### config.mk
export PLATFORM = ihp-sg13g2
export DESIGN_NAME = floating_point_normalizer
export DESIGN_NICKNAME = d
export VERILOG_FILES = /design/src/rtl/float_struct.sv /design/src/rtl/leading_zero_counter.sv /design/src/rtl/floating_point_normalizer.sv
export SDC_FILE = /design/constraint.sdc
export NUM_CORES = 1
export LEC_CHECK = 0
export BUFFER_PORTS_ARGS = -buffer_cell sg13g2_buf_2
export CORE_ASPECT_RATIO = 1.75
export CORE_MARGIN = 20
export CORE_UTILIZATION = 56
export CTS_CLUSTER_SIZE = 5
export DETAILED_ROUTE_END_ITERATION = 8
export MAX_ROUTING_LAYER = Metal4
export PLACE_DENSITY = 0.75
export SYNTH_ARGS = -nofsm -noshare
export SYNTH_HDL_FRONTEND = slang
export SYNTH_HIERARCHICAL = 1
export SYNTH_SLANG_ARGS = --single-unit
### constraint.sdc
create_clock -name clk -period 2.51 [get_ports clk]
set_input_delay 0 -clock clk [delete_from_list [all_inputs] [get_ports clk]]
set_output_delay 0 -clock clk [all_outputs]
set_load 0.01 [all_outputs]
### src/rtl/float_struct.sv
// float_struct: shared FP result states, IEEE-754 single constants and unpacked operand layout.
package float_struct;
  typedef enum logic [1:0] {OK = 2'b00, NAN = 2'b01, INF = 2'b10, NUL = 2'b11} states;
  localparam int EXP_BIAS = 127;
  localparam int EXP_MAX = 255;
  localparam logic [31:0] QNAN = 32'h7FC00000;
  typedef struct packed {
    logic              sign;
    logic signed [9:0] exp;
    logic [26:0]       mant;
  } operand_t;
endpackage

### src/rtl/leading_zero_counter.sv
// leading_zero_counter: combinational count of zeros above the most significant set bit.
module leading_zero_counter #(
  parameter int WIDTH = 26,
  localparam int CW = $clog2(WIDTH + 1)
) (
  input  logic [WIDTH-1:0] i_data,
  output logic [CW-1:0]    o_count
);
  always_comb begin
    o_count = CW'(WIDTH);
    for (int i = 0; i < WIDTH; i++) if (i_data[i]) o_count = CW'(WIDTH - 1 - i);
  end
endmodule

### src/rtl/floating_point_normalizer.sv
// floating_point_normalizer: normalize, round-to-nearest-even and pack an adder result into an IEEE-754 single.
module floating_point_normalizer
  import float_struct::*;
#(
  parameter int EXP_W  = 10,
  parameter int MANT_W = 27
) (
  input  logic                    clk,
  input  logic                    rst,
  input  logic                    in_vld,
  input  logic                    in_sign,
  input  logic signed [EXP_W-1:0] in_exp,
  input  logic [MANT_W-1:0]       in_mant,
  input  logic                    in_sticky,
  input  logic                    in_nan,
  input  logic                    in_inf,
  output logic [31:0]             result,
  output states                   state,
  output logic                    res_vld
);
  // two bits of headroom so carry increments and large left shifts never wrap
  localparam int XW = EXP_W + 2;
  localparam int LW = $clog2(MANT_W);
  localparam int FW = MANT_W - 4;
  localparam logic signed [XW-1:0] X_ONE = XW'(1);
  localparam logic signed [XW-1:0] X_MAX = XW'(EXP_MAX);
  logic [2:0] r_vld;
  logic r1_sign, r1_sticky, r1_nan, r1_inf, r1_zero;
  logic signed [EXP_W-1:0] r1_exp;
  logic [MANT_W-1:0] r1_mant;
  logic [LW-1:0] r1_lzc, w_lzc;
  logic r2_sign, r2_sticky, r2_nan, r2_inf, r2_zero;
  logic signed [XW-1:0] r2_exp, w_exp;
  logic [MANT_W-3:0] r2_mant;
  logic [FW:0] w_frac;
  logic w_up;
  states w_state;
  logic [31:0] w_result;
  leading_zero_counter #(.WIDTH(MANT_W - 1)) u_lzc (
    .i_data (in_mant[MANT_W-2:0]),
    .o_count(w_lzc)
  );
  always_ff @(posedge clk or negedge rst)
    if (!rst) begin
      r_vld     <= '0;
      r1_sign   <= 1'b0;
      r1_sticky <= 1'b0;
      r1_nan    <= 1'b0;
      r1_inf    <= 1'b0;
      r1_zero   <= 1'b0;
      r1_exp    <= '0;
      r1_mant   <= '0;
      r1_lzc    <= '0;
      r2_sign   <= 1'b0;
      r2_sticky <= 1'b0;
      r2_nan    <= 1'b0;
      r2_inf    <= 1'b0;
      r2_zero   <= 1'b0;
      r2_exp    <= '0;
      r2_mant   <= '0;
      result    <= '0;
      state     <= OK;
    end else begin
      r_vld <= {r_vld[1:0], in_vld};
      if (in_vld) begin
        r1_sign   <= in_sign;
        r1_sticky <= in_sticky;
        r1_nan    <= in_nan;
        r1_inf    <= in_inf;
        r1_zero   <= ~|in_mant;
        r1_exp    <= in_exp;
        r1_mant   <= in_mant;
        r1_lzc    <= w_lzc;
      end
      if (r_vld[0]) begin
        r2_sign   <= r1_sign;
        r2_nan    <= r1_nan;
        r2_inf    <= r1_inf;
        r2_zero   <= r1_zero;
        r2_sticky <= r1_sticky | (r1_mant[MANT_W-1] & r1_mant[0]);
        r2_exp    <= r1_mant[MANT_W-1] ? XW'(r1_exp) + X_ONE : XW'(r1_exp) - XW'(r1_lzc);
        r2_mant   <= (MANT_W - 2)'(r1_mant[MANT_W-1] ? r1_mant >> 1 : r1_mant << r1_lzc);
      end
      if (r_vld[1]) begin
        result <= w_result;
        state  <= w_state;
      end
    end
  // hidden bit is implicitly 1 here, so a carry out of the fraction means mantissa overflow
  assign w_up     = r2_mant[1] & (r2_mant[0] | r2_sticky | r2_mant[2]);
  assign w_frac   = {1'b0, r2_mant[MANT_W-3:2]} + {{FW{1'b0}}, w_up};
  assign w_exp    = w_frac[FW] ? r2_exp + X_ONE : r2_exp;
  assign w_state  = r2_nan ? NAN : r2_inf ? INF : r2_zero ? NUL :
                    w_exp >= X_MAX ? INF : w_exp < X_ONE ? NUL : OK;
  assign w_result = w_state == NAN ? QNAN :
                    w_state == INF ? {r2_sign, 8'hFF, 23'h0} :
                    w_state == NUL ? {r2_sign, 31'h0} :
                    {r2_sign, w_exp[7:0], w_frac[FW-1:0]};
  assign res_vld  = r_vld[2];
endmodule

==> results.json, run 1 <==
{
  "period_needed_ps": 2050,
  "yosys_warnings": 4,
  "rsz0062_at_grt": "no",
  "clkSlewWorstSetupHoldPaths_ps": 20,
  "slowest_stage": "nor4_1",
  "coreArea_um2": 23400,
  "drt_iter0_markers": 404,
  "num-nets-final": 1025,
  "cts.htree.levels": 5,
  "cp-start-kind": "flip-flop",
  "criticalPathCategory": "reg2reg",
  "synth_seq_cells": 125,
  "ctsRootBufferMaster": "buf_8",
  "syn_nets": 828,
  "vias": 6548,
  "postCtsSetupRepairBufs": 0,
  "cts_tree": "built",
  "rows": 53,
  "grtUsagemetal2": 0.265,
  "cp_top_family": "compound AO/OA/AOI/OAI gates",
  "wire_per_inst_um": 27.1,
  "clk_latency_ps": 370,
  "drv_fanout": 1,
  "vias_per_cell": 6.67,
  "grtUsageTotal": 0.133,
  "arrival_ps": 2290,
  "cp_slowest_stage_delay_ps": 270,
  "grt_start_max_net_pins": 17,
  "ant_nets": 0,
  "overflow": 0,
  "place_inst": 885,
  "critPathRequiredTime_ps": 2760,
  "ios": 79,
  "fin_ws_ps": 463,
  "post-place-ws_ps": 468,
  "syn_area_per_cell_um2": 17.1,
  "fin_skew_ps": 7.29,
  "die_h_um": 245,
  "nFillCells": 1047,
  "syn_inst": 784,
  "finalSetupTns_ps": 0,
  "min_path_type": "in2reg",
  "io_buffers": 78,
  "stdcell_count": 982,
  "status": "finished, violations left",
  "worst-path-buf-inv": 1,
  "syn_to_final_growth_pct": 22.6,
  "period_share": 0.816,
  "setup_viol": 0,
  "grt_pass1_vias": 6356,
  "tightest_slew_ps": 408,
  "maxSlewViolCount": 0,
  "drv_cap": 0,
  "grt-busiest-layer": "Metal2",
  "drive_gt1_frac": 0.132,
  "n_tap_cell": 0,
  "cp-end-kind": "flip-flop",
  "drc": 0,
  "die_x_um": 157,
  "leakagePower_uw": 0.567,
  "yosysSeqAreaShare": 0.457,
  "routed_wl_um": 26600,
  "power.density_nw_per_um2": 408,
  "crit_chain": "buf_1 > nor2b_1 > a21o_1 > a221oi_1 > o21ai_1 > a221oi_1 > nor4_1 > mux2_1 > nand2b_1",
  "metal4_usage": 0.0180,
  "start_util": 0.573,
  "cpMostUsedCell": "a221oi_1",
  "final_common_cell": "dfrbpq_1",
  "slew_headroom": 0.837,
  "gp_congestion": 0.675,
  "critPathMaxFanout": 8,
  "numCtsBuffers": 49,
  "cts.repair.resized": 0,
  "drtPass1Iterations": 5,
  "hold_violations": 0,
  "grt_pass1_wl_um": 41900,
  "antenna_cells": 0,
  "violations": "fanout limit",
  "grt_use_metal3": 0.120,
  "vdd_ir_drop_max_uv": 10800,
  "clk_path_buf_depth": 3,
  "place_hpwl_um": 19700,
  "layout_common_cells": "125 x dfrbpq_1, 102 x mux2_1, 79 x o21ai_1, 79 x buf_1, 78 x buf_2",
  "fmax_mhz": 488,
  "synth.distinct_cells": 32,
  "utilization": 0.703,
  "antenna_found_initial": 0,
  "cts_num_sinks": 125,
  "syn_area_um2": 13400,
  "die_area_um2": 38400
}
==> synth_stat cells <==
library cell	number	area share
nor2b_1	10	0.0068
nor2_2	2	0.0016
and3_1	6	0.0057
a21o_1	6	0.0057
o21ai_1	79	0.053
nor4_1	17	0.014
nand2b_1	11	0.0074
or3_1	4	0.0038
a22oi_1	23	0.019
dfrbpq_1	125	0.46
nor3_1	14	0.0095
a221oi_1	13	0.014
inv_1	27	0.011
or4_1	4	0.0043
nand2_2	1	0.00081
xnor2_1	25	0.027
and2_1	12	0.0081
mux2_1	102	0.14
nor2_1	60	0.033
nand3_1	8	0.0054
or2_1	15	0.010
mux4_1	7	0.020
buf_2	2	0.0014
nand4_1	9	0.0073
buf_4	4	0.0043
buf_8	4	0.0070
buf_1	46	0.025
nand3b_1	1	0.00095
xor2_1	17	0.018
nand2_1	66	0.036
and4_1	4	0.0043
a21oi_1	60	0.041
==> power by group <==
part           switching [uW]  internal, uW
Sequential                169          2990
Combinational             452           465
Clock                     740          1890
==> flip-flops by register name, indices dropped and copies added (netlist names) <==
signal     flops
r1_inf         1
r1_nan         1
r1_sign        1
r_vld          3
result        32
r1_exp        10
r2_zero        1
r2_nan         1
r2_inf         1
r2_sign        1
state          2
r1_lzc         5
r1_sticky      1
r2_sticky      1
r2_exp        11
r1_mant       27
r1_zero        1
r2_mant       25
==> timing repair <==
item / CTS / global route
hold buffers: 45 / 0
endpoints found under the setup margin: 0 / 0
hold endpoints to repair: 48 / 0
==> per-stage QoR <==
| stage | power [uW] | cell area (um2) | hold slack (ps) |
|---|---|---|---|
| after CTS | 6720 | 16400 | 40.2 |
| final | 6710 | 16400 | 42.3 |
| after global routing | 6940 | 16400 | 70.0 |
| after floorplan | 3750 | 13400 | 32.2 |
| after global placement | 4000 | 14200 | 163 |
| after detailed placement | 4040 | 14200 | 170 |
==> per-layer routing <==
layer	part of all wire	up-vias	wire length, um
Metal1	-	3288	-
Metal2	0.54	2932	14300
Metal3	0.37	328	9790
Metal4	0.097	0	2570
Metal5	0	-	0
==> path summary, 6_finish.rpt <==
check,start,to,slack (ps),cells after the start
setup / recovery,r1_lzc[0],r2_exp[9],460,9
hold / removal,in_vld,r1_mant[14],40,3
setup reg to reg,r1_lzc[0],r2_exp[9],460,9
hold reg to reg,result[13],result[13],280,2
max in group asynchronous,rst,r2_mant[8],1510,5
min in group asynchronous,rst,r2_exp[6],200,2
==> logic make-up (layout without fill, tap and decap cells) <==
group | Yosys count | after routing | synth area share
xor+xnor | 42 | 42 | 0.0455
buf+inv | 83 | 281 | 0.0486
flops | 125 | 125 | 0.457
mux | 109 | 109 | 0.158
compound gates | 181 | 181 | 0.133
simple gates | 244 | 244 | 0.158
==> cell type report <==
| class | instances | area [um2] | area share |
|---|---|---|---|
| multi-input combinational | 576 | 6620 | 0.403 |
| sequential | 125 | 6120 | 0.373 |
| timing repair buffer | 202 | 2020 | 0.123 |
| clock buffer | 49 | 1500 | 0.0915 |
| inverter | 27 | 147 | 0.00894 |
| clock inverter | 3 | 16.3 | 0.000994 |
==> tightest hold or removal path, delay by kind of cell <==
kind / cells / cell delay, ps
buffers and inverters: 2 / 220
muxes: 1 / 120
(Power assumes the default switching activity.)
==> inputs of run 2 (changes only) <==
==> constraint.sdc (replaced) <==
create_clock -name clk -period 2.1 [get_ports clk]
set_input_delay 0 -clock clk [delete_from_list [all_inputs] [get_ports clk]]
set_output_delay 0 -clock clk [all_outputs]
set_load 0.01 [all_outputs]
==> run 2 against run 1 <==
Net effect: the run still ends with fanout limit unresolved; maximum frequency grew 6.7%; utilization grew 0.26 points; critical path depth did not move; hold slack gained 140 ps; global-route usage is essentially flat; combinational power is 20% higher; clock power rose by 19%; register-to-register slack got worse by 280 ps; via count decreased by 0.15%; first-iteration DRC count is 5.4% higher; power up 20%; critical path type unchanged; critical endpoint is now result[12].
==> results.json, run 2 (synthesis results as in run 1) <==
{
  "arrival_ps": 2150,
  "grtUsageTotal": 0.133,
  "layout_common_cells": "125 x dfrbpq_1, 102 x mux2_1, 86 x buf_1",
  "routed_wl_um": 27000,
  "cp-start-kind": "flip-flop",
  "vdd_ir_drop_max_uv": 5550,
  "cp_slowest_stage_delay_ps": 310,
  "clkSlewWorstSetupHoldPaths_ps": 20,
  "hold_depth": 4,
  "status": "finished, violations left",
  "overflow": 0,
  "period_share": 0.914,
  "cts_num_sinks": 125,
  "die_h_um": 245,
  "place_hpwl_um": 20300,
  "clk_path_buf_depth": 3,
  "rr_worst_depth": 9,
  "fin_skew_ps": 17.4,
  "power.density_nw_per_um2": 487,
  "gp_congestion": 0.663,
  "leakagePower_uw": 0.558,
  "grt_start_max_net_pins": 17,
  "drc": 0,
  "die_x_um": 157,
  "reg.largest.list": "result x32, r1_mant x27, r2_mant x25",
  "drv_cap": 0,
  "post-place-ws_ps": 146,
  "numCtsBuffers": 49,
  "rows": 53,
  "drive_gt1_frac": 0.132,
  "cts.htree.levels": 5,
  "tightest_slew_ps": 371,
  "final_common_cell": "dfrbpq_1",
  "min_path_type": "in2reg",
  "cp_top_family": "simple AND/OR/NAND/NOR gates",
  "coreArea_um2": 23400,
  "ant_nets": 0,
  "violations": "fanout limit",
  "setup_viol": 0,
  "antenna_found_initial": 0,
  "io_buffers": 78,
  "rsz0062_at_grt": "no",
  "regMostFlops": "result",
  "r2r_end": "result[12]",
  "grt_pass1_vias": 6365,
  "slowest_stage": "or4_1",
  "holdWs_ps": 178,
  "period_needed_ps": 1920,
  "reg2reg_from": "r2_mant[18]",
  "worst-path-buf-inv": 1,
  "critPathMaxFanout": 8,
  "fmax_mhz": 521,
  "drt_iter0_markers": 426,
  "ios": 79,
  "min_to": "r1_exp[8]",
  "largest_register_ffs": 32,
  "vias_per_cell": 6.60,
  "num-nets-final": 1033,
  "drtPass1Iterations": 5,
  "drv_fanout": 1,
  "die_area_um2": 38400,
  "cts_tree": "built",
  "clk_latency_ps": 370,
  "n_tap_cell": 0,
  "slew_headroom": 0.852,
  "syn_to_final_growth_pct": 23.1,
  "cp-end-kind": "flip-flop",
  "critPathRequiredTime_ps": 2340,
  "crit_chain": "and3_1 > nand4_1 > or4_1 > xnor2_1 > a221oi_1 > and2_1 > nand2_2 > buf_1 > o21ai_1",
  "antenna_cells": 0,
  "finalSetupTns_ps": 0,
  "grt_pass1_wl_um": 42100,
  "start_util": 0.573,
  "criticalPathCategory": "reg2reg",
  "fin_ws_ps": 182,
  "ctsRootBufferMaster": "buf_8",
  "vias": 6538,
  "maxSlewViolCount": 0,
  "wire_per_inst_um": 27.2,
  "hp-start": "in_exp[8]",
  "utilization": 0.706,
  "ff2ff_setup_slack_ps": 180,
  "hold_violations": 0
}
-- run 2: worst max-delay path by stage --
stage | start | end | slack (ps) | cells past startpoint
floorplan | r2_mant[1] | result[20] | 290 | 13
detailed placement | r2_mant[5] | result[4] | 150 | 9
CTS | r2_mant[5] | result[4] | 130 | 9
finish | r2_mant[18] | result[12] | 180 | 9
global route | r2_mant[18] | result[15] | 20 | 9
global placement | r2_mant[1] | result[4] | 210 | 9
-- run 2: worst min-delay path, stage by stage --
cell	delay, ps
dlygate4sd3_1	360
buf_2	80
nand2_1	30
o21ai_1	40
-- run 2: metrics by stage --
step | area (um2) | total power, uW | cells
after floorplan | 13400 | 4480 | 784
after global placement | 14200 | 4790 | 893
after detailed placement | 14200 | 4830 | 893
after CTS | 16500 | 8040 | 990
after global routing | 16500 | 8310 | 990
final | 16500 | 8020 | 990
-- run 2: final cells by class --
cell class | instances | area (um2)
Fill cell | 1063 | 6880
Inverter | 27 | 147
Clock buffer | 49 | 1500
Sequential cell | 125 | 6120
Clock inverter | 3 | 16.3
Multi-Input combinational cell | 576 | 6620
Timing Repair Buffer | 210 | 2080
-- run 2: what timing repair did --
item                                   in CTS  in global routing
resized for setup                           0                  1
hold buffers                               45                  0
endpoints found under the hold margin      49                  0
setup buffers                               0                  0
setup endpoints to repair                   0                 16
-- run 2: routing by layer --
layer	up-vias	GRT usage	routed length, um
Metal3	342	0.122	9920
Metal2	2887	0.270	14600
Metal5	-	-	0
Metal1	3309	-	-
Metal4	0	0.0121	2390
-- run 2: where the power goes --
| group | internal, uW | total, uW | switching [uW] |
|---|---|---|---|
| Sequential | 3580 | 3780 | 203 |
| Combinational | 557 | 1100 | 540 |
| Clock | 2260 | 3140 | 886 |
==> inputs of run 3 (changes only) <==
--- a/config.mk
+++ b/config.mk
@@ -13,6 +13,7 @@
 export DETAILED_ROUTE_END_ITERATION = 8
 export MAX_ROUTING_LAYER = Metal4
 export PLACE_DENSITY = 0.75
+export RECOVER_POWER = 50
 export SYNTH_ARGS = -nofsm -noshare
 export SYNTH_HDL_FRONTEND = slang
 export SYNTH_HIERARCHICAL = 1
==> run 3 against run 2 <==
Net effect: the run still ends with fanout limit unresolved; first-iteration DRC count increased by 6.1%; final area decreased by 0.41%; register-to-register slack about the same; utilization decreased by 0.29 points; clock-buffer cell count unchanged; die area unchanged; worst setup slack improved by 5.5 ps; sequential share of layout area increased by 0.15 points; via count increased by 0.21%; power decreased by 0.21%; clock skew about the same; highest routed layer unchanged.
==> results.json, run 3 (synthesis results as in run 1) <==
{
  "status": "finished, violations left",
  "violations": "fanout limit",
  "drive_gt1_frac": 0.0949,
  "setup_viol": 0,
  "internal-power_uw": 6380,
  "critPathMaxFanout": 8,
  "min_path_type": "in2reg",
  "utilization": 0.703,
  "nFillCells": 1079,
  "n_tap_cell": 0,
  "antenna_found_initial": 0,
  "arrival_ps": 2150,
  "drv_fanout": 1,
  "ctsRootBufferMaster": "buf_8",
  "fmax_mhz": 523,
  "place_hpwl_um": 20300,
  "clk_path_buf_depth": 3,
  "gp_congestion": 0.663,
  "vdd_ir_drop_max_uv": 5550,
  "power_uw": 8010,
  "cts_tree": "built",
  "postCtsSetupRepairBufs": 0,
  "p_clk_frac": 0.393,
  "fin_ws_ps": 187,
  "drc": 0,
  "criticalPathCategory": "reg2reg",
  "grt_pass1_wl_um": 42100,
  "io_buffers": 78,
  "grtUsageTotal": 0.133,
  "cp-start-kind": "flip-flop",
  "comb_power_share": 0.135,
  "slew_headroom": 0.851,
  "coreArea_um2": 23400,
  "wire_per_inst_um": 27.2,
  "die_x_um": 157,
  "grt_start_max_net_pins": 17,
  "drtPass1Iterations": 5,
  "cp-end-kind": "flip-flop",
  "leakagePower_uw": 0.557,
  "tightest_slew_ps": 374,
  "final_common_cell": "dfrbpq_1",
  "vias": 6552,
  "reg2reg_from": "r2_mant[18]",
  "post-place-ws_ps": 146,
  "antenna_cells": 0,
  "power.density_nw_per_um2": 488,
  "slowest_stage": "or4_1",
  "wl_metal3_um": 9900,
  "clk_latency_ps": 370,
  "period_needed_ps": 1910,
  "holdWs_ps": 175,
  "largest_register_ffs": 32,
  "crit_chain": "and3_1 > nand4_1 > or4_1 > xnor2_1 > a221oi_1 > and2_1 > nand2_2 > buf_1 > o21ai_1",
  "cp_top_family": "simple AND/OR/NAND/NOR gates",
  "fin_skew_ps": 17.8,
  "reg.largest.list": "result x32, r1_mant x27, r2_mant x25",
  "hp-start": "in_exp[8]",
  "cp_slowest_stage_delay_ps": 310,
  "clkSlewWorstSetupHoldPaths_ps": 20,
  "rows": 53,
  "hold_violations": 0,
  "die_h_um": 245,
  "finalSetupTns_ps": 0,
  "p_sw_uw": 1630,
  "maxSlewViolCount": 0,
  "period_share": 0.911,
  "numCtsBuffers": 49,
  "layout_common_cells": "125 x dfrbpq_1, 123 x buf_1, 102 x mux2_1",
  "die_area_um2": 38400,
  "cts.htree.levels": 5,
  "ant_nets": 0,
  "routed_wl_um": 26900,
  "drv_cap": 0,
  "vias_per_cell": 6.62,
  "dr_wl_metal4_um": 2150,
  "num-nets-final": 1033,
  "grt_pass1_vias": 6365,
  "critPathRequiredTime_ps": 2340,
  "syn_to_final_growth_pct": 22.6,
  "startpoint": "r2_mant[18]",
  "drt_iter0_markers": 452,
  "regMostFlops": "result",
  "rsz0062_at_grt": "no",
  "cts_num_sinks": 125,
  "start_util": 0.573,
  "ios": 79,
  "overflow": 0,
  "worst-path-buf-inv": 1,
  "metal2_length_um": 14800,
  "p_sw_frac": 0.204,
  "power_frac_seq": 0.472
}
run 3: changes by cell type in the layout (fill, tap and decap cells not counted):
cell   before  now
buf_1      86  123
buf_2      79   42
run 3: area by class of cell:
type,count,area (um2),share of cell area
multi-input cells,576,6620,0.403
flip-flops and latches,125,6120,0.373
repair buffers,210,2010,0.122
clock buffers,49,1500,0.0916
inverters,27,147,0.00895
clock inverters,3,16.3,0.000994
run 3: worst register-to-register path: cells and delay by family, from the launching register on:
family | cells | stage delay, ps
compound gates | 2 | 340
simple gates | 5 | 910
xor+xnor | 1 | 120
flops | 1 | 220
buf+inv | 1 | 180
run 3: layer usage:
metal | part of all wire | global-route usage | vias to the layer above
Metal4 | 0.080 | 0.0121 | 0
Metal1 | - | - | 3310
Metal3 | 0.37 | 0.122 | 322
Metal2 | 0.55 | 0.270 | 2920
Metal5 | 0 | - | -
run 3: power groups by stage:
stage	Combinational (uW)	Sequential [uW]	Clock, uW
2_1_floorplan	739	3740	0
6_report	1080	3780	3150
3_3_place_gp	1000	3790	0
5_1_grt	1180	3820	3290
4_1_cts	1090	3790	3170
3_5_place_dp	1030	3800	0
run 3: repair_timing:
item / 4_1_cts / 5_1_grt
endpoints found under the setup margin: 0 / 16
hold buffers: 45 / 0
hold endpoints to repair: 49 / 0
resized for setup: 0 / 1
run 3: path summary, 6_finish.rpt:
path,endpoint,slack [ps],depth (start not counted)
max,result[12],190,9
min,r1_exp[8],180,4
max reg2reg,result[12],190,9
min reg2reg,result[13],280,2
max in group asynchronous,r2_mant[1],1030,5
min in group asynchronous,r2_exp[4],410,2
run 3: stage by stage:
step / cell area, um2 / std cells
2_1_floorplan: 13400 / 784
3_3_place_gp: 14200 / 893
3_5_place_dp: 14200 / 893
4_1_cts: 16500 / 990
5_1_grt: 16400 / 990
6_report: 16400 / 990
